`src/rtl/alu_pkg.sv`:
```
// Shared ALU widths and the result-entry record stored by alu_result_fifo.
// Flag fields are only populated when ALU_RES_FLAGS_EN is defined.
package alu_pkg;

    localparam int ALU_W = 8;
    localparam int SEL_W = 3;

    typedef struct packed {
        logic [ALU_W-1:0] data;
        logic             cout;
        logic [SEL_W-1:0] sel;
        logic             zero;
        logic             neg;
    } alu_entry_t;

    // Entry layout used when flag storage is compiled out.
    typedef struct packed {
        logic [ALU_W-1:0] data;
        logic             cout;
        logic [SEL_W-1:0] sel;
    } alu_core_t;

endpackage

```
`src/rtl/alu_result_fifo_if.sv`:
```
// Handshake and data bundle between an ALU producer, the result FIFO and its consumer.
// Both sides use valid/ready: a beat transfers on a rising edge where valid && ready; valid never waits on ready.
interface alu_result_fifo_if #(
    parameter int DEPTH = 4
);
    import alu_pkg::*;

    localparam int CW = $clog2(DEPTH) + 1;

    logic             in_valid;
    logic             in_ready;
    logic [ALU_W-1:0] alu_out;
    logic             alu_cout;
    logic [SEL_W-1:0] alu_sel;
    logic             out_valid;
    logic             out_ready;
    logic [ALU_W-1:0] out_data;
    logic             out_cout;
    logic [SEL_W-1:0] out_sel;
    logic             out_zero;
    logic             out_neg;
    logic [CW-1:0]    count;

    modport master (
        output in_valid, alu_out, alu_cout, alu_sel, out_ready,
        input  in_ready, out_valid, out_data, out_cout, out_sel, out_zero, out_neg, count
    );

    modport slave (
        input  in_valid, alu_out, alu_cout, alu_sel, out_ready,
        output in_ready, out_valid, out_data, out_cout, out_sel, out_zero, out_neg, count
    );

endinterface

```
`src/rtl/alu_flag_gen.sv`:
```
// Combinational zero/negative flag generation for one ALU result byte.
module alu_flag_gen
    import alu_pkg::*;
(
    input  logic [ALU_W-1:0] data,
    output logic             zero,
    output logic             neg
);

    assign zero = (data == '0);
    assign neg  = data[ALU_W-1];

endmodule

```
`src/rtl/alu_result_fifo.sv`:
```
// First-word fall-through FIFO of ALU results with occupancy count.
// Define ALU_RES_FLAGS_EN to compute and store zero/negative flags per entry.
module alu_result_fifo
    import alu_pkg::*;
#(
    parameter int DEPTH = 4
) (
    input  logic               clk,
    input  logic               rst_n,
    alu_result_fifo_if.slave   bus
);

    localparam int PW = $clog2(DEPTH);
    localparam int CW = $clog2(DEPTH) + 1;
    localparam logic [CW-1:0] FULL_CNT = CW'(DEPTH);

    logic [PW-1:0] wr_ptr;
    logic [PW-1:0] rd_ptr;
    logic [CW-1:0] count_q;
    logic          push;
    logic          pop;
    logic          not_empty;

    // Ready and valid depend only on the registered count, so nothing here
    // combinationally reaches from an input to an output.
    assign not_empty     = (count_q != '0);
    assign bus.in_ready  = (count_q < FULL_CNT);
    assign bus.out_valid = not_empty;
    assign bus.count     = count_q;
    assign push          = bus.in_valid && bus.in_ready;
    assign pop           = bus.out_ready && not_empty;

`ifdef ALU_RES_FLAGS_EN
    alu_entry_t mem [DEPTH];
    alu_entry_t wr_entry;
    logic       zero_w;
    logic       neg_w;

    alu_flag_gen u_flag_gen (
        .data (bus.alu_out),
        .zero (zero_w),
        .neg  (neg_w)
    );

    assign wr_entry = '{data: bus.alu_out, cout: bus.alu_cout, sel: bus.alu_sel,
                        zero: zero_w, neg: neg_w};
`else
    alu_core_t mem [DEPTH];
    alu_core_t wr_entry;

    assign wr_entry = '{data: bus.alu_out, cout: bus.alu_cout, sel: bus.alu_sel};
`endif

    always_ff @(posedge clk) begin
        if (!rst_n) begin
            wr_ptr  <= '0;
            rd_ptr  <= '0;
            count_q <= '0;
        end else begin
            if (push) begin
                mem[wr_ptr] <= wr_entry;
                wr_ptr      <= wr_ptr + 1'b1;
            end
            if (pop) begin
                rd_ptr <= rd_ptr + 1'b1;
            end
            case ({push, pop})
                2'b10:   count_q <= count_q + 1'b1;
                2'b01:   count_q <= count_q - 1'b1;
                default: count_q <= count_q;
            endcase
        end
    end

    // Head fields are forced to zero while empty so stale entries never leak.
    always_comb begin
        bus.out_data = '0;
        bus.out_cout = 1'b0;
        bus.out_sel  = '0;
        bus.out_zero = 1'b0;
        bus.out_neg  = 1'b0;
        if (not_empty) begin
            bus.out_data = mem[rd_ptr].data;
            bus.out_cout = mem[rd_ptr].cout;
            bus.out_sel  = mem[rd_ptr].sel;
`ifdef ALU_RES_FLAGS_EN
            bus.out_zero = mem[rd_ptr].zero;
            bus.out_neg  = mem[rd_ptr].neg;
`endif
        end
    end

endmodule

```
`src/flat_wrapper.sv`:
```
// flat-port wrapper written by rule: the top's interface ports become plain ports
module alu_result_fifo_flat import alu_pkg::*;
#(
    parameter int DEPTH = 4
)
  (clk, rst_n, bus_in_valid, bus_alu_out, bus_alu_cout, bus_alu_sel, bus_out_ready, bus_in_ready, bus_out_valid, bus_out_data, bus_out_cout, bus_out_sel, bus_out_zero, bus_out_neg, bus_count);
  alu_result_fifo_if #(.DEPTH(DEPTH)) bus_i ();
  input  logic clk;
  input  logic rst_n;
  input wire logic [$bits(bus_i.in_valid)-1:0] bus_in_valid;
  input wire logic [$bits(bus_i.alu_out)-1:0] bus_alu_out;
  input wire logic [$bits(bus_i.alu_cout)-1:0] bus_alu_cout;
  input wire logic [$bits(bus_i.alu_sel)-1:0] bus_alu_sel;
  input wire logic [$bits(bus_i.out_ready)-1:0] bus_out_ready;
  output wire logic [$bits(bus_i.in_ready)-1:0] bus_in_ready;
  output wire logic [$bits(bus_i.out_valid)-1:0] bus_out_valid;
  output wire logic [$bits(bus_i.out_data)-1:0] bus_out_data;
  output wire logic [$bits(bus_i.out_cout)-1:0] bus_out_cout;
  output wire logic [$bits(bus_i.out_sel)-1:0] bus_out_sel;
  output wire logic [$bits(bus_i.out_zero)-1:0] bus_out_zero;
  output wire logic [$bits(bus_i.out_neg)-1:0] bus_out_neg;
  output wire logic [$bits(bus_i.count)-1:0] bus_count;
  assign bus_i.in_valid = bus_in_valid;
  assign bus_i.alu_out = bus_alu_out;
  assign bus_i.alu_cout = bus_alu_cout;
  assign bus_i.alu_sel = bus_alu_sel;
  assign bus_i.out_ready = bus_out_ready;
  assign bus_in_ready = bus_i.in_ready;
  assign bus_out_valid = bus_i.out_valid;
  assign bus_out_data = bus_i.out_data;
  assign bus_out_cout = bus_i.out_cout;
  assign bus_out_sel = bus_i.out_sel;
  assign bus_out_zero = bus_i.out_zero;
  assign bus_out_neg = bus_i.out_neg;
  assign bus_count = bus_i.count;
  alu_result_fifo #(.DEPTH(DEPTH)) u_core (.clk(clk), .rst_n(rst_n), .bus(bus_i));
endmodule
```
`config.mk`:
```
export PLATFORM = ihp-sg13g2
export DESIGN_NAME = alu_result_fifo_flat
export DESIGN_NICKNAME = d
export VERILOG_FILES = /design/src/rtl/alu_pkg.sv /design/src/rtl/alu_result_fifo_if.sv /design/src/rtl/alu_flag_gen.sv /design/src/rtl/alu_result_fifo.sv /design/src/flat_wrapper.sv
export SDC_FILE = /design/constraint.sdc
export NUM_CORES = 1
export LEC_CHECK = 0
export BUFFER_PORTS_ARGS = -buffer_cell sg13g2_buf_2
export CORE_ASPECT_RATIO = 1.5
export CORE_MARGIN = 24
export CORE_UTILIZATION = 50
export DETAILED_ROUTE_END_ITERATION = 10
export GPL_ROUTABILITY_DRIVEN = 0
export PLACE_DENSITY = 0.72
export SLEW_MARGIN = 20
export SYNTH_ARGS = -nofsm -noshare
export SYNTH_HDL_FRONTEND = slang
export SYNTH_SLANG_ARGS = --single-unit
```
`constraint.sdc`:
```
create_clock -name clk -period 1.6 [get_ports clk]
set_clock_uncertainty 0.05 [all_clocks]
set_input_delay 0.08 -clock clk [delete_from_list [all_inputs] [get_ports clk]]
set_output_delay 0.08 -clock clk [all_outputs]
set_load 0.01 [all_outputs]
```
==> impl_metrics.toml, run 1 <==
[global_route]
grt_pass1_wl_um = 11700
antenna_found_initial = 0
grt_max_degree = 17
grt_pass1_vias = 1767
overflow = 0
track_usage = 0.0517

[sta]
tns_ns = 0
fin_crit_ns = 1.43
worstMarginPinSlew_ns = 0.310
period_share = 0.896
slew_violations = 0
max_freq_ghz = 0.697
hold_viol = 0
rsz0062_at_grt = "no"
drv_fanout = 1
whs_ns = 0.0507
setup_viol = 0
slew_headroom = 0.876

[routing]
drt_iter0_markers = 39
vias = 1639
totalWireLength_um = 7450
drt_pass1_iterations = 4
post_drt_via_cell_ratio = 5.25
ant_nets = 0
drc = 0
routedWlPerCell_um = 23.9

[floorplanning]
die_h_um = 169
start_util = 0.519
core-area_um2 = 9390
die-area_um2 = 21700
tap_cells = 0
ios = 35
floorplan.rows = 31
die_w_um = 129

[power_and_ir_drop]
peakVddDrop_mv = 4.77
totalPowerFinal_uw = 4230
power.leakage_uw = 0.245
cellPowerDensity_nw_per_um2 = 689

[logic_synthesis]
ys_seq_area_frac = 0.573
synth_seq_cells = 57
yosys.area_share.simple = 0.0771
synth_xor_area_frac = 0.0119
synth-compound-area-share = 0.0197
ys_warn_count = 1
post_synth_instance_area_um2 = 4870
synth_top_area_cell = "dfrbpq_1"
synth_cell_type_count = 31
avgSynthCellArea_um2 = 26.2
yosys.area.top_type_share = 0.573
synth_comb_area_leader = "multiplexers"
ys_top_cells_by_area = "dfrbpq_1, mux2_1, mux4_1"
synthMuxAreaShare = 0.277
syn_inst = 186

[finish]
syn_to_final_growth_pct = 26.2
antenna_cells = 0
layout-drive-gt1-share = 0.199
finalNetCount = 323
utilization = 0.655
fin_cells = 312

[cts]
clock_sinks = 57
postCtsSetupRepairBufs = 0
cts.htree.levels = 4
tritoncts = "done"
cts_root_buf = "buf_4"
clockBufferDepth = 2
clk_pin_slew_ns = 0.03
cts_buffers = 17
clock_latency_ns = 0.33

[placed_design]
dp.cells = 275
dp_hpwl_um = 5580
io_buffers = 32

[worst_hold_path]
hold_class = "in2reg"

[setup_path]
worstPathRequired_ns = 1.47
end_kind = "primary output"
crit_type = "reg2out"
critPathLaunchType = "flip-flop"
worstPathArrival_ns = 1.30
cp_max_fo = 8

[outcome]
status = "finished with violations"
failed_checks = "fanout limit"

[flow_run]
maxCapViolCount = 0
==> metrics by stage <==
| stage | area, um2 | worst slack [ns] |
|---|---|---|
| final | 6150 | 0.166 |
| after global routing | 6150 | 0.0532 |
| after CTS | 6150 | 0.0698 |
| after detailed placement | 5500 | 0.353 |
| after global placement | 5500 | 0.354 |
| after floorplan | 5290 | 0.604 |
==> path summary, 6_finish.rpt <==
kind                                     startpoint             endpoint  slack, ns  cells past startpoint
worst max-delay path                      flip-flop       bus_out_sel[1]       0.17                      4
worst min-delay path                  bus_out_ready  u_core.bus.count[0]       0.05                      4
worst max register to register  u_core.bus.count[2]     u_core.mem[2][1]       0.36                      5
worst min register to register    u_core.mem[3][10]    u_core.mem[3][10]       0.27                      1
==> flip-flops by register name, indices dropped and copies added, names as in the netlist, named ones only <==
signal and count:
u_core.bus.count 3, u_core.mem 48, u_core.rd_ptr 2, u_core.wr_ptr 2
==> area by class of cell <==
cell class              count  area, um2
clock buffers              17        392
clock inverters             7       38.1
fillers                   447       3240
inverters                   3       21.8
multi-input cells         113       1880
flip-flops and latches     57       2790
tie cells                  59        428
repair buffers             56        595
==> cells in the final DEF, fill, tap and decap left out, types with 6 or more instances in the layout <==
| cell | n |
|---|---|
| buf_2 | 35 |
| mux4_1 | 12 |
| dfrbpq_1 | 57 |
| tiehi | 57 |
| mux2_1 | 47 |
| buf_1 | 7 |
| nand2_1 | 6 |
| buf_8 | 16 |
| and2_1 | 14 |
| dlygate4sd3_1 | 13 |
| inv_1 | 9 |
==> cells by family (layout without fill, tap and decap cells) <==
logic type	count (synthesis)	after routing
other cells	2	59
buf+inv	14	83
simple gates	39	39
flops	57	57
compound gates	9	9
mux	61	61
xor+xnor	4	4
==> cells in the mapped netlist <==
library cell	number
a21o_1	2
a21oi_1	1
a221oi_1	1
a22oi_1	1
and2_1	14
and3_1	1
buf_1	5
buf_2	1
buf_8	5
dfrbpq_1	57
inv_1	2
inv_4	1
mux2_1	47
mux2_2	2
mux4_1	12
nand2_1	6
nand2_2	1
nand2b_1	3
nand3_1	2
nand3b_1	1
nor2_1	5
nor2_2	1
nor2b_1	1
nor3_2	2
nor4_2	1
o21ai_1	4
or3_1	1
tiehi	1
tielo	1
xnor2_1	2
xor2_1	2
==> what timing repair did <==
action                                 CTS  global route
resized for setup                        0             1
hold buffers                            13             0
endpoints found under the hold margin   55             0
setup endpoints to repair                0             6
==> power breakdown <==
group	internal [uW]	switching, uW	total, uW
clock network	764	411	1180
logic	354	161	515
registers	2420	128	2540
total	3530	700	4230
==> critical path, cell delays in order (launching register included) <==
cell and delay [ns]:
dfrbpq_1 0.31, buf_4 0.24, mux4_1 0.25, and2_1 0.09, buf_2 0.09
==> layer usage <==
metal | vias to the layer above | GRT usage | wire [um]
Metal4 | 0 | 0 | 21
Metal3 | 11 | 0.0788 | 3160
Metal2 | 714 | 0.133 | 4270
Metal5 | - | 0 | 0
Metal1 | 914 | - | -
Note: power is estimated with default switching activity, not from simulation.
==> run 2, diff against run 1 <==
==> constraint.sdc (replaced) <==
create_clock -name clk -period 1.6 [get_ports clk]
set_clock_uncertainty 0.05 [all_clocks]
set_input_delay 0.24 -clock clk [delete_from_list [all_inputs] [get_ports clk]]
set_output_delay 0.24 -clock clk [all_outputs]
set_load 0.01 [all_outputs]
==> run 2 against run 1 <==
The run still ends with fanout limit unresolved. Maximum frequency is essentially flat. Global-route usage increased by 0.16 points. Sequential power about the same. Die area stayed put. Worst setup slack about the same. First-iteration DRC count rose by 26%. Utilization is 2.0 points lower. Critical path type unchanged.
==> impl_metrics.toml, run 2 (same netlist as run 1, synthesis figures left out) <==
[outcome]
status = "finished with violations"
failed_checks = "fanout limit"

[finish]
multiInputGateArea_um2 = 1880
largest_reg_flops = 48
regMostFlops = "u_core.mem"
seq_area_um2 = 2800
layout-drive-gt1-share = 0.213
layout_commonest_cell = "tiehi"
n_fill_cell = 447
antenna_cells = 0
finalNetCount = 311
fin_cells = 300
syn_to_final_growth_pct = 22.4
final_cell_mix = "tiehi, dfrbpq_1, mux2_1"

[setup_path]
rr_startpoint = "u_core.wr_ptr[0]"
slowest_delay_ns = 0.27
r2r-end = "u_core.mem[1][1]"
slowest_stage = "dfrbpq_1"
cp_max_fo = 8
worstPathArrival_ns = 1.14
cp_common_cell = "buf_2"
critPathLaunchType = "flip-flop"
worstPathRequired_ns = 1.31
r2r_cells = 4
end_kind = "primary output"
crit_type = "reg2out"
cp_cell_sequence = "buf_2 > mux4_1 > and2_1 > buf_2"
ff2ff_setup_slack_ns = 0.36

[power_and_ir_drop]
totalPowerFinal_uw = 4230
peakVddDrop_mv = 5.51
clkPwrFrac = 0.278
power.leakage_uw = 0.252
seqPwrFrac = 0.602
internal_power_uw = 3520
cellPowerDensity_nw_per_um2 = 710
switchingPower_uw = 710
switching_share = 0.168
p_comb_frac = 0.119

[sta]
worstMarginPinSlew_ns = 0.316
period_share = 0.896
whs_ns = 0.0409
setup_viol = 0
drv_fanout = 1
slew_violations = 0
fin_crit_ns = 1.43
slew_headroom = 0.874
max_freq_ghz = 0.697
hold_viol = 0
tns_ns = 0
rsz0062_at_grt = "no"

[floorplanning]
die_h_um = 169
core-area_um2 = 9390
ios = 35
die_w_um = 129
floorplan.rows = 31
tap_cells = 0
die-area_um2 = 21700
start_util = 0.519

[global_route]
grt_pass1_wl_um = 12100
grt_max_degree = 17
antenna_found_initial = 0
grt_pass1_vias = 1721
track_usage = 0.0532
overflow = 0

[routing]
routedWlPerCell_um = 25.4
drt_pass1_iterations = 3
post_drt_via_cell_ratio = 5.24
drt_iter0_markers = 49
totalWireLength_um = 7630
drc = 0
ant_nets = 0
vias = 1572

[cts]
cts.htree.levels = 4
cts_buffers = 17
tritoncts = "done"
postCtsSetupRepairBufs = 0
clockBufferDepth = 2
clock_latency_ns = 0.33
post_cts_resized = 0
cts_hold_buf = 0
clk_pin_slew_ns = 0.03
clock_sinks = 57
cts_root_buf = "buf_4"

[placed_design]
dp.cells = 276
dp_hpwl_um = 5680
io_buffers = 32

[worst_hold_path]
hold_class = "in2reg"
hold_path_startpoint = "rst_n"
worstHoldEndpoint = "u_core.rd_ptr[0]"
whs_path_depth = 2

[flow_run]
maxCapViolCount = 0
-- run 2: cell type report --
cell class              count  share of cell area
tie cells                  59              0.0718
repair buffers             44              0.0679
flip-flops and latches     57               0.469
multi-input cells         113               0.316
inverters                   3             0.00365
clock buffers              17              0.0657
clock inverters             7             0.00639
-- run 2: worst max path at each step --
stage | start | end | slack [ns]
3_5_place_dp | bus_in_valid | u_core.mem[1][1] | 0.29
5_1_grt | u_core.bus.count[2] | bus_out_data[7] | 0.05
2_1_floorplan | u_core.bus.count[2] | bus_out_data[0] | 0.49
3_3_place_gp | bus_in_valid | u_core.mem[1][0] | 0.32
4_1_cts | u_core.bus.count[2] | bus_out_data[3] | 0.04
6_report | flip-flop | bus_out_data[1] | 0.17
-- run 2: power groups by stage --
stage	Sequential (uW)	Clock [uW]	Combinational, uW
after global placement	2560	0	496
final	2550	1180	504
after floorplan	2510	0	407
after global routing	2580	1260	556
after CTS	2560	1200	510
after detailed placement	2570	0	506
-- run 2: critical path, delay by kind of cell (launching register included) --
| kind | cells | cell delay (ns) |
|---|---|---|
| buffers and inverters | 2 | 0.29 |
| flip-flops | 1 | 0.27 |
| multiplexers | 1 | 0.17 |
| AND/OR/NAND/NOR | 1 | 0.08 |
-- run 2: routing by layer --
metal,vias to the layer above,track usage,wire [um]
Metal5,-,0,0
Metal3,0,0.0800,3280
Metal2,683,0.139,4350
Metal1,889,-,-
Metal4,0,0,0
-- run 2: through the flow --
| stage | utilization | area [um2] | worst slack [ns] |
|---|---|---|---|
| 4_1_cts | 0.634 | 5960 | 0.0376 |
| 5_1_grt | 0.635 | 5960 | 0.0544 |
| 2_1_floorplan | - | 5290 | 0.494 |
| 3_3_place_gp | 0.588 | 5530 | 0.315 |
| 3_5_place_dp | 0.588 | 5530 | 0.288 |
| 6_report | 0.635 | 5960 | 0.166 |
==> run 3, diff against run 2 <==
--- a/config.mk
+++ b/config.mk
@@ -11,7 +11,7 @@
 export CORE_UTILIZATION = 50
 export DETAILED_ROUTE_END_ITERATION = 10
 export GPL_ROUTABILITY_DRIVEN = 0
-export PLACE_DENSITY = 0.72
+export PLACE_DENSITY = 0.73
 export SLEW_MARGIN = 20
 export SYNTH_ARGS = -nofsm -noshare
 export SYNTH_HDL_FRONTEND = slang
==> run 3 against run 2 <==
The run still ends with fanout limit unresolved. Combinational power up 0.8%. Sequential share of layout area about the same. Final cell count unchanged. Via count up 2.2%. Maximum frequency up 0.21%. Largest cell class unchanged.
==> impl_metrics.toml, run 3 (same netlist as run 1, synthesis figures left out) <==
[placed_design]
placed_area_um2 = 5530
io_buffers = 32
dp.cells = 276
dp_hpwl_um = 5700

[outcome]
status = "finished with violations"
failed_checks = "fanout limit"

[power_and_ir_drop]
peakVddDrop_mv = 5.09
cellPowerDensity_nw_per_um2 = 711
power.leakage_uw = 0.251
totalPowerFinal_uw = 4240

[routing]
vias = 1606
drt_pass1_iterations = 4
drt_iter0_markers = 59
ant_nets = 0
drc = 0
routedWlPerCell_um = 26.0
post_drt_via_cell_ratio = 5.35
totalWireLength_um = 7800

[setup_path]
cp_max_fo = 8
path_delay_family = "buffers and inverters"
crit_type = "reg2out"
end_kind = "primary output"
critPathBufInv = 2
rr_startpoint = "u_core.wr_ptr[0]"
r2r_cells = 4
cp_common_cell = "buf_2"
worstPathArrival_ns = 1.14
worstPathRequired_ns = 1.31
slowest_stage = "dfrbpq_1"
ff2ff_setup_slack_ns = 0.41
slowest_delay_ns = 0.26
critPathLaunchType = "flip-flop"
r2r-end = "u_core.mem[1][1]"
cp_cell_sequence = "buf_2 > mux4_1 > and2_1 > buf_2"

[worst_hold_path]
hold_class = "in2reg"
hold_path_startpoint = "rst_n"
whs_path_depth = 2
worstHoldEndpoint = "u_core.rd_ptr[0]"

[global_route]
track_usage = 0.0531
grt_max_degree = 17
grt_pass1_wl_um = 12000
overflow = 0
antenna_found_initial = 0
grt_pass1_vias = 1786

[floorplanning]
floorplan.rows = 31
start_util = 0.519
die_w_um = 129
die-area_um2 = 21700
ios = 35
die_h_um = 169
core-area_um2 = 9390
tap_cells = 0

[finish]
seq_area_um2 = 2800
final_cell_mix = "tiehi, dfrbpq_1, mux2_1"
fin_cells = 300
n_fill_cell = 457
multiInputGateArea_um2 = 1880
finalNetCount = 311
layout_commonest_cell = "tiehi"
syn_to_final_growth_pct = 22.4
largest_reg_flops = 48
regMostFlops = "u_core.mem"
final_area_um2 = 5960
antenna_cells = 0
utilization = 0.635
layout-drive-gt1-share = 0.217

[cts]
clockBufferDepth = 2
clock_sinks = 57
cts_buffers = 17
tritoncts = "done"
clk_pin_slew_ns = 0.03
clock_latency_ns = 0.33
cts.htree.levels = 4
postCtsSetupRepairBufs = 0
cts_root_buf = "buf_4"

[sta]
slew_violations = 0
setup_viol = 0
rsz0062_at_grt = "no"
period_share = 0.895
hold_viol = 0
max_freq_ghz = 0.699
fin_crit_ns = 1.43
drv_fanout = 1
tns_ns = 0
worstMarginPinSlew_ns = 0.278
slew_headroom = 0.889

[flow_run]
maxCapViolCount = 0
[run 3: changes by cell type in the layout (fill, tap and decap cells not counted)]
cell and change:
buf_1 -1, buf_2 +1
[run 3: through the flow]
step | setup WS, ns | hold WS [ns]
floorplan | 0.494 | 0.249
global placement | 0.335 | 0.258
detailed placement | 0.322 | 0.259
CTS | 0.00470 | 0.0306
global route | 0.0561 | 0.0311
finish | 0.169 | 0.0491
[run 3: repair_timing]
item	in CTS	in global routing
endpoints found under the hold margin	0	0
resized for setup	0	3
setup endpoints to repair	0	9
hold buffers	0	0
[run 3: final cells by class]
cell class                      instances  share of cell area
Sequential cell                        57               0.469
Tie cell                               59              0.0718
Multi-Input combinational cell        113               0.315
Clock buffer                           17              0.0657
Inverter                                3             0.00365
Timing Repair Buffer                   44              0.0681
Clock inverter                          7             0.00639
[run 3: per-layer routing]
layer   wire [um]  global-route usage  share of wire
Metal4          9                   0         0.0012
Metal5          0                   0              0
Metal2       4690               0.143           0.60
Metal3       3100              0.0764           0.40
[run 3: worst max path at each step]
stage | end | slack (ns) | cells past startpoint
floorplan | bus_out_data[0] | 0.49 | 4
global placement | u_core.mem[1][1] | 0.33 | 5
detailed placement | u_core.mem[1][1] | 0.32 | 5
CTS | bus_out_cout | 0.005 | 4
global route | bus_out_data[6] | 0.06 | 4
finish | bus_out_data[6] | 0.17 | 4
[run 3: power breakdown]
part	internal (uW)	total (uW)	switching, uW
Clock	764	1180	416
Combinational	341	508	167
Sequential	2420	2550	133
